### src/rtl/rom_arb_pkg.sv
// ============================================================================
// Module      : rom_arb_pkg
// Description : Shared widths, index-width helper and tag type for the
//               dual-port ROM arbiter.
// Revision    : 1.0 - initial release
// ============================================================================
`default_nettype none

package rom_arb_pkg;

    localparam int c_rom_addr_w = 4;
    localparam int c_rom_data_w = 4;
    localparam int c_max_req    = 8;
    localparam int c_tag_idx_w  = 3;

    // Width of a requester index; never narrower than one bit.
    function automatic int idx_width(input int n);
        return (n <= 2) ? 1 : $clog2(n);
    endfunction

    typedef struct packed {
        logic                   valid;
        logic [c_tag_idx_w-1:0] idx;
    } tag_t;

endpackage

`default_nettype wire

### src/rtl/rom_arb_pick2.sv
// ============================================================================
// Module      : rom_arb_pick2
// Description : Combinational two-winner round-robin picker (ports A and B).
//               ROM_ARB_PRIO_EN: requester 0 owns port A whenever it asks.
// Revision    : 1.0 - initial release
// ============================================================================
`default_nettype none

module rom_arb_pick2
    import rom_arb_pkg::*;
#(
    parameter int NUM_REQ = 4,
    parameter int IDX_W   = idx_width(NUM_REQ)
) (
    input  logic [NUM_REQ-1:0] req,
    input  logic [IDX_W-1:0]   rr_ptr,
    output logic [NUM_REQ-1:0] grant_a,
    output logic [NUM_REQ-1:0] grant_b,
    output logic               grant_a_vld,
    output logic               grant_b_vld
);

    localparam int c_sum_w = IDX_W + 1;

    logic [c_sum_w-1:0] w_sum;
    logic [IDX_W-1:0]   w_idx;

    always_comb begin
        grant_a     = '0;
        grant_b     = '0;
        grant_a_vld = 1'b0;
        grant_b_vld = 1'b0;
        w_sum       = '0;
        w_idx       = '0;
`ifdef ROM_ARB_PRIO_EN
        if (req[0]) begin
            grant_a[0]  = 1'b1;
            grant_a_vld = 1'b1;
        end
`endif
        // Walk all requesters once, starting at rr_ptr and wrapping.
        for (int k = 0; k < NUM_REQ; k++) begin
            w_sum = {1'b0, rr_ptr} + c_sum_w'(k);
            if (w_sum >= c_sum_w'(NUM_REQ)) begin
                w_sum = w_sum - c_sum_w'(NUM_REQ);
            end
            w_idx = w_sum[IDX_W-1:0];
`ifdef ROM_ARB_PRIO_EN
            if (req[w_idx] && (w_idx != '0)) begin
`else
            if (req[w_idx]) begin
`endif
                if (!grant_a_vld) begin
                    grant_a[w_idx] = 1'b1;
                    grant_a_vld    = 1'b1;
                end else if (!grant_b_vld) begin
                    grant_b[w_idx] = 1'b1;
                    grant_b_vld    = 1'b1;
                end
            end
        end
    end

endmodule

`default_nettype wire

### src/rtl/rom_port_arbiter.sv
// ============================================================================
// Module      : rom_port_arbiter
// Description : Shares the two read ports of a 16x4 registered dual-port ROM
//               among NUM_REQ requesters; fixed 2-cycle response latency.
//               ROM_ARB_PRIO_EN selects strict priority for requester 0.
// Revision    : 1.0 - initial release
// ============================================================================
`default_nettype none

module rom_port_arbiter
    import rom_arb_pkg::*;
#(
    parameter int NUM_REQ = 4,
    parameter int ADDR_W  = c_rom_addr_w,
    parameter int DATA_W  = c_rom_data_w
) (
    input  logic                      clk,
    input  logic                      rst_n,
    input  logic [NUM_REQ-1:0]        req_valid,
    input  logic [NUM_REQ*ADDR_W-1:0] req_addr,
    output logic [NUM_REQ-1:0]        req_ready,
    output logic [NUM_REQ-1:0]        rsp_valid,
    output logic [NUM_REQ*DATA_W-1:0] rsp_data,
    output logic [ADDR_W-1:0]         rom_a_addr,
    output logic [ADDR_W-1:0]         rom_b_addr,
    input  logic [DATA_W-1:0]         rom_dout_a,
    input  logic [DATA_W-1:0]         rom_dout_b
);

    localparam int c_idx_w = idx_width(NUM_REQ);

    logic [c_idx_w-1:0]        r_rr_ptr;
    logic [c_idx_w-1:0]        w_rr_next;
    logic [NUM_REQ-1:0]        w_req;
    logic [NUM_REQ-1:0]        w_grant_a;
    logic [NUM_REQ-1:0]        w_grant_b;
    logic                      w_grant_a_vld;
    logic                      w_grant_b_vld;
    logic [c_idx_w-1:0]        w_idx_a;
    logic [c_idx_w-1:0]        w_idx_b;
    logic [c_idx_w-1:0]        w_last;
    logic                      w_adv;
    tag_t                      r_tag_s1_a;
    tag_t                      r_tag_s1_b;
    tag_t                      r_tag_s2_a;
    tag_t                      r_tag_s2_b;
    logic [NUM_REQ*DATA_W-1:0] r_rsp_data;

    // Masking requests with rst_n keeps ready and ROM addresses at 0 in reset.
    assign w_req = req_valid & {NUM_REQ{rst_n}};

    rom_arb_pick2 #(
        .NUM_REQ (NUM_REQ),
        .IDX_W   (c_idx_w)
    ) u_pick2 (
        .req         (w_req),
        .rr_ptr      (r_rr_ptr),
        .grant_a     (w_grant_a),
        .grant_b     (w_grant_b),
        .grant_a_vld (w_grant_a_vld),
        .grant_b_vld (w_grant_b_vld)
    );

    assign req_ready = w_grant_a | w_grant_b;

    always_comb begin
        w_idx_a    = '0;
        w_idx_b    = '0;
        rom_a_addr = '0;
        rom_b_addr = '0;
        for (int i = 0; i < NUM_REQ; i++) begin
            if (w_grant_a[i]) begin
                w_idx_a    = c_idx_w'(i);
                rom_a_addr = req_addr[i*ADDR_W +: ADDR_W];
            end
            if (w_grant_b[i]) begin
                w_idx_b    = c_idx_w'(i);
                rom_b_addr = req_addr[i*ADDR_W +: ADDR_W];
            end
        end
    end

    // Port B is always the later winner in scan order, so it sets the pointer.
    always_comb begin
        w_last = w_grant_b_vld ? w_idx_b : w_idx_a;
`ifdef ROM_ARB_PRIO_EN
        w_adv  = w_grant_b_vld || (w_grant_a_vld && (w_idx_a != '0));
`else
        w_adv  = w_grant_a_vld;
`endif
        w_rr_next = r_rr_ptr;
        if (w_adv) begin
            w_rr_next = (w_last == c_idx_w'(NUM_REQ - 1)) ? '0 : w_last + 1'b1;
        end
    end

    always_ff @(posedge clk or negedge rst_n) begin
        if (!rst_n) begin
            r_rr_ptr <= '0;
        end else begin
            r_rr_ptr <= w_rr_next;
        end
    end

    // Stage 1 is valid while the ROM presents the data; stage 2 marks the
    // cycle in which the registered response is visible.
    always_ff @(posedge clk or negedge rst_n) begin
        if (!rst_n) begin
            r_tag_s1_a <= '0;
            r_tag_s1_b <= '0;
            r_tag_s2_a <= '0;
            r_tag_s2_b <= '0;
            r_rsp_data <= '0;
        end else begin
            r_tag_s1_a <= '{valid: w_grant_a_vld, idx: c_tag_idx_w'(w_idx_a)};
            r_tag_s1_b <= '{valid: w_grant_b_vld, idx: c_tag_idx_w'(w_idx_b)};
            r_tag_s2_a <= r_tag_s1_a;
            r_tag_s2_b <= r_tag_s1_b;
            for (int i = 0; i < NUM_REQ; i++) begin
                if (r_tag_s1_a.valid && (r_tag_s1_a.idx == c_tag_idx_w'(i))) begin
                    r_rsp_data[i*DATA_W +: DATA_W] <= rom_dout_a;
                end
                if (r_tag_s1_b.valid && (r_tag_s1_b.idx == c_tag_idx_w'(i))) begin
                    r_rsp_data[i*DATA_W +: DATA_W] <= rom_dout_b;
                end
            end
        end
    end

    always_comb begin
        rsp_valid = '0;
        for (int i = 0; i < NUM_REQ; i++) begin
            rsp_valid[i] = (r_tag_s2_a.valid && (r_tag_s2_a.idx == c_tag_idx_w'(i))) ||
                           (r_tag_s2_b.valid && (r_tag_s2_b.idx == c_tag_idx_w'(i)));
        end
    end

    assign rsp_data = r_rsp_data;

endmodule

`default_nettype wire
### config.mk
export PLATFORM = ihp-sg13g2
export DESIGN_NAME = rom_port_arbiter
export DESIGN_NICKNAME = d
export VERILOG_FILES = /design/src/rtl/rom_arb_pkg.sv /design/src/rtl/rom_arb_pick2.sv /design/src/rtl/rom_port_arbiter.sv
export SDC_FILE = /design/constraint.sdc
export NUM_CORES = 1
export LEC_CHECK = 0
export BUFFER_PORTS_ARGS = -buffer_cell sg13g2_buf_2
export CAP_MARGIN = 20
export CORE_ASPECT_RATIO = 1.25
export CORE_MARGIN = 20
export CORE_UTILIZATION = 35
export CTS_CLUSTER_DIAMETER = 30
export DETAILED_ROUTE_END_ITERATION = 8
export SLEW_MARGIN = 15
export SYNTH_ARGS = -nofsm -noshare
export SYNTH_HDL_FRONTEND = slang
export SYNTH_SLANG_ARGS = --single-unit
export TNS_END_PERCENT = 30
### constraint.sdc
create_clock -name clk -period 4 [get_ports clk]
set_clock_uncertainty 0.2 [all_clocks]
set_input_delay 0.6 -clock clk [delete_from_list [all_inputs] [get_ports clk]]
set_output_delay 0.6 -clock clk [all_outputs]
set_load 0.1 [all_outputs]
## Word-level counts from Yosys, hierarchy flattened

Index checks and enable logic that the tools add are counted.
W data, S select, Z words.

| operators by class | value |
|---|---|
| reductions and logical operators | 32 |
| equal/unequal tests | 13 |
| add/subtract/negate cells | 8 |
| bitwise gates (word level) | 7 |
| mux-type cells | 69 |
| magnitude comparators | 12 |

Operator list:

| kind | count |
|---|---|
| $mux W4 | 31 |
| $or A4 B4 Y4 | 6 |
| $logic_and A1 B1 Y1 | 20 |
| $mux W1 | 20 |
| $mux W2 | 10 |
| $eq A2 B2 Y1 const B | 9 |
| $logic_not A3 Y1 | 4 |
| $lt A2 B3 Y1 const B | 4 |
| $ge A3 B3 Y1 const B | 3 |
| $bmux W1 S2 | 4 |
| $demux W1 S2 | 4 |
| $eq A2 B1 Y1 const B | 4 |
| $ge A2 B1 Y1 const B | 4 |
| $reduce_bool A2 Y1 | 4 |
| $sub A2 B1 Y2 const B | 4 |
| $add A2 B2 Y3 const B | 2 |
| $and A4 B4 Y4 | 1 |
| $logic_or A1 B1 Y1 | 4 |
| $add A2 B1 Y3 const B | 1 |
| $ge A2 B3 Y1 const B | 1 |
| $add A2 B1 Y2 const B | 1 |

| storage, ports and cells | value |
|---|---|
| register bits | 30 |

## Depth between registers and ports, before layout

Gate-level depths: netlist (run 1).

| logic depth | value |
|---|---|
| depth after elaboration | 23 |
| gate-level depth with buffers | 9 |
| gate-level depth less buffers | 7 |

## Modules after synthesis

Synthesis (run 1) repeated with hierarchy kept, for this count alone.

| unflattened totals | value |
|---|---|
| cell total of the unflattened synthesis | 221 |
| area, all modules | 3583.2 µm² |

By module, submodules not included:

| module | area an instance (µm²) | instances | cells an instance |
|---|---|---|---|
| rom_port_arbiter | 2973.6 | 1 | 164 |
| rom_arb_pick2 | 609.6 | 1 | 57 |

## Worst setup path after synthesis (run 1)

No wires, ideal clock.

| timing | value |
|---|---|
| path type | input to output |
| start | input rst_n |
| end | output rom_b_addr[0] |
| required time | 3.200 ns |
| data arrival time | 2.003 ns |
| stages on the path | 8 |
| setup slack | 1.197 ns |
| cell sequence | buf_1 and2_1 a22oi_1 nor2b_1 a22oi_1 o21ai_1 nand2_1 nand3_1 |

| between the ends | value |
|---|---|
| cells in the longest elaborated chain, start to end | 18 |
| elaborated cells on any way between the ends | 30 |
| those cells by class | mux: 27; bitwise: 3 |

RTL lines:

| item | line | text |
|---|---|---|
| start: declaration | rom_port_arbiter.sv:18 | `input logic rst_n,` |
| $and A4 B4 Y4 (*) | rom_port_arbiter.sv:50 | `assign w_req = req_valid & {NUM_REQ{rst_n}};` |
| $bmux W1 S2 | rom_arb_pick2.sv:51 | `if (req[w_idx]) begin` |
| $mux W1 (implied by the code) | rom_arb_pick2.sv:51 |  |
| $mux W1 | rom_arb_pick2.sv:51 |  |
| $mux W4 | rom_arb_pick2.sv:53 | `if (!grant_a_vld) begin` |
| $mux W4 | rom_arb_pick2.sv:51 |  |
| $or A4 B4 Y4 (no source line) | -- |  |
| $mux W4 | rom_arb_pick2.sv:56 | `end else if (!grant_b_vld) begin` |
| $mux W4 | rom_arb_pick2.sv:53 |  |
| $mux W4 | rom_arb_pick2.sv:51 |  |
| $or A4 B4 Y4 (no source line) | -- |  |
| $mux W4 | rom_arb_pick2.sv:56 |  |
| $mux W4 | rom_arb_pick2.sv:53 |  |
| $mux W4 (*) | rom_arb_pick2.sv:51 |  |
| $mux W4 (3 in series) | rom_port_arbiter.sv:76 | `if (w_grant_b[i]) begin` |
| $mux W4 (*) | rom_port_arbiter.sv:76 |  |
| end: declaration | rom_port_arbiter.sv:25 | `output logic [ADDR_W-1:0] rom_b_addr,` |

Mark *: on every way between the ends. The rest lies on a longest branch, timed or not. The select of a mux whose other input is x is not followed.

## Worst setup path after layout (run 1)

| timing | value |
|---|---|
| start | register r_rr_ptr[0] |
| end | output rom_b_addr[2] |

| between the ends | value |
|---|---|
| cells in the longest elaborated chain, start to end | 21 |
| elaborated cells on any way between the ends | 59 |
| those cells by class | add/sub: 7; order compare: 10; mux: 37; bitwise: 2; reduce/logical: 3 |

RTL lines:

| item | line | text |
|---|---|---|
| start: declaration | rom_port_arbiter.sv:32 | `logic [c_idx_w-1:0] r_rr_ptr;` |
| start signal: assignment | rom_port_arbiter.sv:101 | `r_rr_ptr <= w_rr_next;` |
| $add A2 B1 Y3 | rom_arb_pick2.sv:43 | `w_sum = {1'b0, rr_ptr} + c_sum_w'(k);` |
| $ge A3 B3 Y1 or $sub A2 B1 Y2 (tied branches) | rom_arb_pick2.sv:44, rom_arb_pick2.sv:45 |  |
| $mux W2 | rom_arb_pick2.sv:44 | `if (w_sum >= c_sum_w'(NUM_REQ)) begin` |
| $lt A2 B3 Y1 (implied by the code) or $ge A2 B1 Y1 (tied branches) | rom_arb_pick2.sv:57 | `grant_b[w_idx] = 1'b1;` |
| $logic_and A1 B1 Y1 (implied by the code) | rom_arb_pick2.sv:57 |  |
| $mux W1 (implied by the code) | rom_arb_pick2.sv:57 |  |
| $demux W1 S2 | rom_arb_pick2.sv:57 |  |
| $mux W4 | rom_arb_pick2.sv:53 |  |
| (+3 left out) | -- |  |
| $mux W4 | rom_arb_pick2.sv:53 |  |
| $mux W4 | rom_arb_pick2.sv:51 |  |
| $or A4 B4 Y4 (no source line) | -- |  |
| $mux W4 | rom_arb_pick2.sv:56 |  |
| $mux W4 | rom_arb_pick2.sv:53 |  |
| $mux W4 (*) | rom_arb_pick2.sv:51 |  |
| $mux W4 (3 in series) | rom_port_arbiter.sv:76 |  |
| $mux W4 (*) | rom_port_arbiter.sv:76 |  |

Marked as above.

==> results of run 1 <==
-- routing by layer --
metal	up-vias	track usage [%]	wire length, microns
Metal2	856	16.0	4800
Metal3	56	6.90	2830
Metal1	1018	-	-
Metal4	0	0.0703	258
Metal5	-	0	0
-- cell families after synthesis --
kind of cell,after synthesis,share of synthesized area (%)
XOR/XNOR,1,0.401
multiplexers,23,12.1
AO/OA/AOI/OAI,52,14.5
buffers and inverters,21,5.27
flip-flops,30,40.6
AND/OR/NAND/NOR,113,27.1
-- metrics by stage --
step           utilization (%)  hold WS (ns)  std cells
2_1_floorplan                -        0.0121        240
3_3_place_gp              41.7        0.0211        305
3_5_place_dp              41.7        0.0248        305
4_1_cts                   43.1        0.0334        316
5_1_grt                   43.1        0.0399        316
6_report                  43.1        0.0314        316
-- state kept, by name (all words and copies together) (netlist names) --
signal	count
r_rr_ptr	2
r_tag_s1_a	3
r_tag_s1_b	3
r_tag_s2_a	3
r_tag_s2_b	3
rsp_data	16
-- cells in the mapped netlist (all sizes together) --
cell type	instances	share of area, %
nand2b	9	2.3
a21oi	19	4.9
nand2	32	6.4
or2	9	2.3
o21ai	15	3.8
mux4	1	1.1
xnor2	1	0.40
inv	11	1.7
nor2	9	1.9
or4	1	0.40
nand3	23	5.8
and3	1	0.35
a21o	3	1.1
a221oi	3	1.2
nand4	2	0.60
nor4	1	0.30
mux2	22	11
buf	10	3.6
nor2b	15	3.9
and2	5	1.3
nor3	4	1.0
nand3b	1	0.35
a22oi	12	3.6
dfrbpq	30	41
or3	1	0.35
-- cell type report --
type,count,area (sq um)
inverters,11,59.9
clock buffers,9,131
fillers,619,5660
clock inverters,2,10.9
flip-flops and latches,30,1470
repair buffers,75,655
multi-input cells,189,1960
-- worst max-delay path, cell delays in order (launching register included) --
cell             delay, ns
sg13g2_dfrbpq_1       0.25
sg13g2_buf_1          0.20
sg13g2_buf_1          0.18
sg13g2_mux2_1         0.20
sg13g2_a22oi_1        0.26
sg13g2_a21oi_2        0.11
sg13g2_o21ai_1        0.30
sg13g2_a22oi_1        0.15
sg13g2_nand2_1        0.06
sg13g2_buf_2          0.22
-- worst paths after layout --
path	to	slack, ns	depth (start not counted)	startpoint
max reg2reg	r_rr_ptr[0]	2.01	9	r_rr_ptr[0]
min reg2reg	r_tag_s2_a[0]	0.03	0	r_tag_s1_a[0]
min	r_tag_s2_a[0]	0.03	0	r_tag_s1_a[0]
min in group asynchronous	rsp_data[14]	0.65	2	rst_n
max in group asynchronous	r_tag_s1_a[1]	2.29	5	rst_n
max	rom_b_addr[2]	1.05	9	r_rr_ptr[0]
-- power by group --
part           switching (mW)  internal (mW)
combinational           0.698          0.270
sequential             0.0548          0.591
clock                  0.0653         0.0834
total                   0.818          0.944
==> results by stage, run 1 <==
Clocking:
- CTS built an H-tree with a depth of 3.
- The clock root buffer master is sg13g2_buf_4.
- TritonCTS built the clock tree.
- The insertion delay to the later sink of the worst-skew pair is 0.21 ns.
- The clock passes through at most 2 buffers.
- After clock tree synthesis, the clock-pin slew on the worst setup and hold paths is 0.04 ns.
- Buffers added to address setup during post-CTS repair amount to 0.
- The number of buffers created by CTS is 9.
- The clock net in this run drives a total of 30 sinks.
- The quantity of gates resized following cts is 0.
- After clock tree synthesis, the flow added hold-fix buffers numbering 0.

Detailed routing:
- After the first detailed-routing iteration, the DRC count stood at 103.
- The vias per cell is 6.11.
- The first detailed-routing pass took 4 iterations.
- The mean routed wirelength per cell is 25.0 microns.
- In the routed design, unresolved DRC markers number 0.
- The sum of routed wire length over all layers is 7890 microns.
- Summing over every cut layer, the via total after detailed routing is 1,930.
- The detail route stage leaves a number of antenna-violating nets equal to 0.

Cells and area:
- In the layout the commonest cells are sg13g2_buf_2 (61), sg13g2_nand2_1 (32), sg13g2_dfrbpq_1 (30).
- Relative to the synthesized area, the layout overhead comes to 18.4%.
- The number of nets at the end of the flow is 346.
- The share of final-layout standard cells stronger than drive strength 1 is 23.1%.
- The commonest non-fill, non-tap cell in the layout is sg13g2_buf_2.
- The finished layout cell area is 4280 sq um.
- The number of antenna diodes is 0.

Min path:
- The worst hold path belongs to the class reg2reg.

Placed design:
- The detailed placement HPWL is 6570 microns.
- The placed cell area is 4140 sq um.
- The post-place setup slack is 1.17 ns.
- The congestion estimate from routability-driven global placement came to 0.521.
- The number of buffers inserted by port buffering is 61.

Logic synthesis:
- The number of nets in the synthesized netlist is 270.
- After synthesis, the mean cell area works out to 15.1 sq um.
- The cell area after synthesis is 3620 sq um.
- After synthesis, flip-flops and latches occupy 40.6% of the total area.
- The count of state elements after synthesis is 30.
- For this run, the number of Yosys warnings is 1.
- The number of unique standard cell types used by synthesis is 31.
- The instance count of the mapped netlist is 240.

Floorplanning:
- The core area is 9940 sq um.
- The total I/O pin count is 62.
- The inserted tap cell count is 0.
- The floorplan step defined a die boundary enclosing 20,100 sq um.
- For this configuration, the core starts out at a cell density of 36.4%.
- The die is 131 microns wide.
- The die height is 154 microns.
- The initialized floorplan defines 29 standard-cell rows.

STA:
- The number of endpoints with negative hold slack in the final report is 0.
- The share of the clock period used by the worst path is 73.8%.
- The max-fanout violation count is 0.
- The worst path in the final design needs a cycle of 2.95 ns, including I/O delays and setup.
- For the pin with the worst max-slew slack, the measured transition is 0.555 ns.
- Static timing analysis puts the maximum clock frequency at 339 MHz.
- Once routing completed, OpenROAD measured the worst setup slack at 1.05 ns.
- The number of pins exceeding their max-slew limit in the final report is 0.
- The final total negative setup slack is 0 ns.
- The worst max-slew margin expressed relative to the limit is 77.9%.
- Setup repair after global routing left no endpoint under its margin.
- Setup violations remaining at the end of the flow were counted as 0.

Setup path:
- Along the worst path, the maximum fanout reaches 8.
- The nature of the critical path endpoint is an output pin.
- STA puts the critical path data required time at 3.20 ns.
- The worst path arrival time is 2.15 ns.
- The startpoint-to-endpoint class of the critical path is reg2out.
- The sort of element at the start of the critical path is a register.

Power:
- After layout, the design draws a total of 1.76 mW.
- IR analysis of the VDD net gives a maximum drop of 2900 uV.
- The analysis attributes to cell leakage a power of 374 nW.
- The power per cell area is 412 nW/um^2.

Flow run:
- The number of max-cap violations is 0.

Global route:
- The maximum number of pins on one net before global-route repair is 9.
- The first global-routing pass estimated 12,100 microns of wire.
- The all-layer global routing usage is 5.42%.
- The via count of the first global-routing pass came to 1,865.
- The overflow left after global routing is 0.
- The number of antenna violations at the first check in global routing is 0.

Outcome:
- The run finished with clean final reports.
Note: power is estimated with default switching activity, not from simulation.
==> inputs of run 2 (changes only) <==
Clock period 4 ns to 2.9 ns, I/O delays scaled along.
==> run 2 against run 1 <==
Combinational power rose by 54%. Clock-buffer cell count did not move. Via count fell by 2.0%. Utilization rose by 3.7 points. Critical path depth fell by 1. Final area rose by 8.5%. Sequential share of layout area fell by 2.7 points. Clock power rose by 39%. Setup slack got worse by 0.66 ns. First-iteration DRC count fell by 58%. Sequential cell count did not move. Highest routed layer unchanged.
==> results by stage, run 2 (synthesized netlist as in run 1, its figures left out) <==
Setup path:
- The launching instance or port of the critical path is r_rr_ptr[0].
- The cell type of the slowest stage on the worst timing path is sg13g2_o21ai_1.
- The sort of element at the start of the critical path is a register.
- The critical path goes through buf_2 > mux2_1 > a22oi_1 > a21oi_2 > o21ai_1 > a22oi_1 > nand2_1 > buf_16.
- The critical path is of the reg2out type.
- The cell repeated most along the worst path is sg13g2_a22oi_1.
- The largest stage delay on the critical path is 0.28 ns.
- The required time of the critical path is 2.27 ns.
- The critical path contains buffers and inverters numbering 2 combined.
- The category of cells accounting for the largest share of critical-path delay is compound AO/OA/AOI/OAI gates.
- For the worst setup path, the data arrival time is 1.88 ns.
- The nature of the critical path endpoint is an output pin.
- Of all nets on the critical path, the largest fanout is 8.
- The startpoint identified for the worst register-to-register timing path is r_rr_ptr[1].

Cells and area:
- The register with the most flip-flops in the layout has 16 of them.
- The share of final-layout standard cells stronger than drive strength 1 is 23.4%.
- The number of nets at the end of the flow is 346.
- The count of cells in the finished layout, fillers not included, comes to 316.
- For this run, the share of the core covered by cells in the final layout is 46.7%.
- The number of antenna diodes in the final layout is 0.
- The layout has 599 filler cells.
- The commonest non-fill, non-tap cell in the layout is sg13g2_buf_2.
- Leaving out fill and tap cells, the most frequent cells in the layout are sg13g2_buf_2 (52), sg13g2_nand2_1 (32), sg13g2_dfrbpq_1 (30).
- The layout overhead on the synthesized area is 28.5%.
- The finished layout cell area is 4650 sq um.

Clocking:
- The clock root buffer master is sg13g2_buf_4.
- The number of buffers created by CTS is 9.
- The largest buffer count on any clock path is 2.
- The clock transition time at the flip-flop clock pins of the worst setup and hold paths is 0.04 ns.
- The buffers inserted during post-CTS setup optimization is 0.
- The CTS H-tree depth is 3.
- CTS saw 30 sinks.
- The clock reaches the later pin of the worst-skew pair after 0.21 ns.
- The quantity of gates resized following cts is 0.
- For this design, the CTS-stage hold fixing added 0 buffers.
- The TritonCTS clock tree is built.

Floorplanning:
- The design received a total of 0 well taps at floorplan.
- After floorplanning, the core was sized to cover 9940 sq um.
- The die is 154 microns tall.
- In this run the horizontal extent of the chip is 131 microns.
- The number of cell rows is 29.
- Pin placement for this block handled 62 I/O pins.
- The area of the die is 20,100 sq um.
- The initial utilization of the core area, before any placement, comes to 36.4%.

Detailed routing:
- In this run the remaining antenna-violating nets after routing total 0.
- The detailed router placed 1,891 vias in this run.
- The detailed-router iteration count before antenna repair is 4.
- For this run, design rule violations remaining after detail routing come to 0.
- The number of violations reported at the end of detailed-routing iteration 0 is 43.
- Using the TritonRoute via totals, the vias-per-cell ratio works out to 5.98.
- Dividing the detail-routed wire length by the instance count gives 24.5 microns.
- Summed over all layers, the routed wires come to 7750 microns.

Min path:
- The worst hold path class is reg2reg.
- The worst min-delay path startpoint is r_tag_s1_a[0].

Power:
- The power per cell area is 558 nW/um^2.
- Of the total power, registers draw 34.5%.
- Per report_power, the combinational group accounts for 57.5% of the total.
- The worst-case IR drop observed on VDD is 3190 uV.
- The net switching component of the power is 1.15 mW.
- The analysis attributes to cell leakage a power of 363 nW.
- The internal power of the cells is 1.45 mW.
- The total design power is 2.59 mW.
- Of the total power, the clock network draws 8.0%.
- Net switching is 44.2% of the power.

Global route:
- Global routing finished with a remaining overflow of 0.
- In the global route stage, overall resource usage came out at 5.24%.
- The via count of the first global-routing pass is 1,895.
- The global-route wire length before repair is 11,900 microns.
- The number of antenna violations at the first check in global routing is 0.
- The maximum number of pins on one net before global-route repair is 9.

STA:
- Setup violations remaining at the end of the flow were counted as 0.
- The number of endpoints with negative hold slack in the final report was 0.
- Static timing analysis puts the maximum clock frequency at 398 MHz.
- The final total negative setup slack is 0 ns.
- The final critical path time including I/O delays and setup is 2.51 ns.
- In this run the tightest slew margin relative to its limit is 79.8%.
- The actual slew at the worst max-slew pin is 0.507 ns.
- The number of pins exceeding their max-slew limit in the final report was 0.
- Setup repair after global routing left no endpoint under its margin.
- The final critical path takes up 86.7% of the cycle.
- The max-fanout violation count is 0.

Placed design:
- The final RePlAce weighted congestion is 0.520.
- Summing all placed instances gives a cell area of 4510 sq um.
- The number of buffers inserted by port buffering is 61.
- Summed over all nets, the half-perimeter wirelength after detailed placement is 6440 microns.
- Including well taps, the total number of placed cells is 305.

Flow run:
- The tool flagged a number of max-cap violations equal to 0.

Outcome:
- The flow ran to the end, and the final reports show no timing, DRC or antenna violations.
==> run 2: per-layer routing <==
| layer | wire length (microns) | vias to the layer above | GRT usage [%] | share of wire [%] |
|---|---|---|---|---|
| Metal1 | - | 1023 | - | - |
| Metal2 | 4590 | 824 | 15.2 | 59 |
| Metal3 | 2890 | 44 | 6.93 | 37 |
| Metal4 | 276 | 0 | 0 | 3.6 |
| Metal5 | 0 | - | 0 | 0 |
==> run 2: cell type report <==
class | instances | area [sq um] | share of cell area [%]
multi-input combinational | 189 | 1960 | 42.1
sequential | 30 | 1470 | 31.6
timing repair buffer | 75 | 1020 | 21.9
clock buffer | 9 | 131 | 2.81
inverter | 11 | 59.9 | 1.29
clock inverter | 2 | 10.9 | 0.234
==> run 2: path summary, 6_finish.rpt <==
check                                 to  slack (ns)  depth (start not counted)
min reg2reg                r_tag_s2_a[0]        0.03                          0
max reg2reg                  r_rr_ptr[0]        1.11                          8
min in group asynchronous    rsp_data[5]        0.24                          1
min                        r_tag_s2_a[0]        0.03                          0
max in group asynchronous    rsp_data[3]        1.74                          3
max                        rom_b_addr[2]        0.39                          8
==> run 2: power groups by stage <==
stage	sequential (mW)	combinational (mW)	clock, mW
after floorplan	1.25	0.747	0
after global placement	0.900	1.49	0
after detailed placement	0.903	1.50	0
after CTS	0.897	1.50	0.211
after global routing	0.912	1.56	0.226
final	0.894	1.49	0.207
==> run 2: through the flow <==
| stage | hold slack, ns | worst slack, ns |
|---|---|---|
| after floorplan | 0.0121 | 0.427 |
| after global placement | 0.0182 | 0.449 |
| after detailed placement | 0.0216 | 0.440 |
| after CTS | 0.0337 | 0.336 |
| after global routing | 0.0450 | 0.197 |
| final | 0.0333 | 0.386 |
==> inputs of run 3 (changes only) <==
Settings changed: CORE_MARGIN 20 to unset, CORE_UTILIZATION 35 to 40.
==> run 3 against run 2 <==
Die area shrank 16%. Final area grew 1.2%. Sequential share of layout area shrank 0.38 points. Wire length grew 0.35%. First-iteration DRC count grew to 2.8 times the previous value. Fmax grew 0.82%. Via count grew 2.6%. Setup slack gained 0.020 ns. Critical path type unchanged.
==> results by stage, run 3 (synthesized netlist as in run 1, its figures left out) <==
Floorplanning:
- The total I/O pin count is 62.
- The width of the die is 120 microns.
- The inserted tap cell count is 0.
- The die covers 17,000 sq um.
- The core area is 8620 sq um.
- From bottom edge to top edge, the die measures 141 microns.
- The floorplan has 27 rows.
- Once the floorplan was initialized, standard cells occupied 42.0% of the core.

Power:
- The internal power of the cells is 1.47 mW.
- The total design power is 2.62 mW.
- The power per cell area is 557 nW/um^2.
- IR analysis of the VDD net gives a maximum drop of 2380 uV.
- The clock network burns 7.9% of the power.
- The leakage power summed over all cells is 281 nW.
- The share of total power in sequential cells is 34.0%.
- The net switching component of the power is 1.15 mW.
- The fraction of power spent switching nets is 44.0%.
- Combinational logic is responsible for 58.1% of the overall power.

Setup path:
- The worst path arrival time is 1.86 ns.
- The cell repeated most along the worst path is sg13g2_a22oi_1.
- At the worst endpoint, the required time is 2.27 ns.
- The slowest stage of the critical path is the sg13g2_dfrbpq_1 cell.
- The setup path with the least slack is of type reg2out.
- The number of buffers and inverters on the critical path is 2.
- In this run the worst setup path begins at r_rr_ptr[0].
- The top fanout value on the critical path is 7.
- STA classifies the critical path startpoint as a register.
- The category of cells accounting for the largest share of critical-path delay is simple AND/OR/NAND/NOR gates.
- The largest stage delay on the critical path is 0.27 ns.
- The nature of the critical path endpoint is an output pin.
- Traced cell by cell, the critical path runs through buf_1 > nand2b_1 > nand4_1 > nand3_1 > a22oi_1 > o21ai_1 > a22oi_1 > nand2_1 > buf_16.
- The source of the worst register-to-register timing path is r_rr_ptr[0].

Global route:
- The first global-routing pass estimated 12,400 microns of wire.
- The via count of the first global-routing pass was 1,898.
- Entering global routing, the biggest net connects 9 pins.
- The overflow left after global routing is 0.
- The number of antenna violations at the first check in global routing came to 0.
- Across every metal layer, demand over resource in global routing totals 6.54%.

Clocking:
- After clock tree synthesis, the setup repair step added 0 buffers.
- The quantity of gates resized following cts is 0.
- Clock latency on the worst-skew pair, taken at its later pin, is 0.21 ns.
- The CTS H-tree depth is 3.
- The clock net in this run drives a total of 30 sinks.
- The TritonCTS clock tree is built.
- The largest buffer count on any clock path is 2.
- The number of buffers created by CTS is 9.
- The hold buffer count at CTS is 0.
- The root buffer cell chosen for the clock tree is sg13g2_buf_4.
- Clock-pin slew was measured on the worst setup and hold paths at 0.04 ns.

Detailed routing:
- The post-route antenna net violation count is 0.
- Wires add up to 7780 microns.
- The DRC violations left is 0.
- After detailed routing, the number of vias per cell comes to 6.12.
- The mean routed wirelength per cell is 24.5 microns.
- For this run, the detailed router's first-pass iteration total came to 4.
- The first routing iteration left 121 violations.
- The routed layout has 1,941 vias.

Cells and area:
- The number of nets at the end of the flow is 347.
- The repair_antennas step left the layout with diodes totalling 0.
- The library cell used most frequently in the layout, excluding fill and tap cells, is sg13g2_buf_2.
- The library cells used most frequently in the layout, excluding fill and tap cells, are sg13g2_buf_2 (49), sg13g2_nand2_1 (32), sg13g2_dfrbpq_1 (30).
- The number of flip-flops in the largest register is 16.
- The utilization after layout is 54.6%.
- The number of inserted filler cells in the final layout is 492.
- The share of final-layout standard cells stronger than drive strength 1 is 23.0%.
- The layout overhead on the synthesized area is 30.0%.
- The count of cells in the finished layout, fillers not included, comes to 317.

Placed design:
- Buffers placed on the I/O ports in this run total 61.
- The detailed placement HPWL is 6350 microns.
- The final RePlAce weighted congestion is 0.479.
- The count of placed standard cells including taps is 306.

STA:
- The worst pin sits at a relative slew slack of 81.3%.
- The max-fanout violation count came to 0.
- The number of pins exceeding their max-slew limit in the final report came to 0.
- The number of endpoints with negative hold slack in the final report is 0.
- The actual slew at the worst max-slew pin is 0.469 ns.
- Derived from the worst setup path, the maximum achievable clock frequency is 401 MHz.
- The total setup violations reported at the end of the flow is 0.
- Setup repair after global routing left no endpoint under its margin.
- After routing, the total negative slack on setup checks comes to 0 ns.
- The final critical path time including I/O delays and setup is 2.49 ns.
- The share of the clock period used by the worst path is 86.0%.

Outcome:
- The flow ran to the end, and the final reports show no timing, DRC or antenna violations.

Min path:
- The worst hold path class is reg2reg.
- The worst min-delay path startpoint is r_tag_s1_b[3].

Flow run:
- Max-cap violations in this run came to 0.
==> run 3: cell count changes in the layout (fill, tap and decap cells not counted) <==
| cell | delta |
|---|---|
| sg13g2_buf_1 | +2 |
| sg13g2_buf_8 | +1 |
| sg13g2_buf_2 | -3 |
| sg13g2_buf_16 | +1 |
==> run 3: worst paths after layout <==
check,to,slack (ns),cells past startpoint
max,rom_b_addr[2],0.41,9
min,r_tag_s2_b[3],0.04,0
min reg2reg,r_tag_s2_b[3],0.04,0
max in group asynchronous,r_tag_s2_a[0],1.58,4
max reg2reg,r_rr_ptr[0],1.08,8
min in group asynchronous,rsp_data[3],0.24,1
==> run 3: layout make-up <==
cell class / instances / area, sq um / area share [%]
flip-flops and latches: 30 / 1470 / 31.2
inverters: 11 / 59.9 / 1.27
clock buffers: 9 / 131 / 2.78
multi-input cells: 189 / 1960 / 41.6
repair buffers: 76 / 1080 / 22.9
clock inverters: 2 / 10.9 / 0.231
==> run 3: per-stage QoR <==
stage / worst slack, ns / hold slack (ns) / cell area (sq um)
after floorplan: 0.427 / 0.0121 / 3620
after global placement: 0.442 / 0.0255 / 4560
after detailed placement: 0.437 / 0.0292 / 4560
after CTS: 0.407 / 0.0445 / 4700
after global routing: 0.204 / 0.0564 / 4700
final: 0.407 / 0.0437 / 4700
==> run 3: routing by layer <==
metal / vias to the layer above / wire, microns / global-route usage, %
Metal1: 1025 / - / -
Metal2: 877 / 4650 / 19.0
Metal3: 39 / 2870 / 8.46
Metal4: 0 / 257 / 0
Metal5: - / 0 / 0
==> run 3: power groups by stage <==
stage | registers [mW] | clock network, mW | logic (mW)
final | 0.890 | 0.207 | 1.52
after global routing | 0.910 | 0.231 | 1.60
after CTS | 0.891 | 0.212 | 1.53
after detailed placement | 0.899 | 0 | 1.52
after global placement | 0.893 | 0 | 1.52
after floorplan | 1.25 | 0 | 0.747
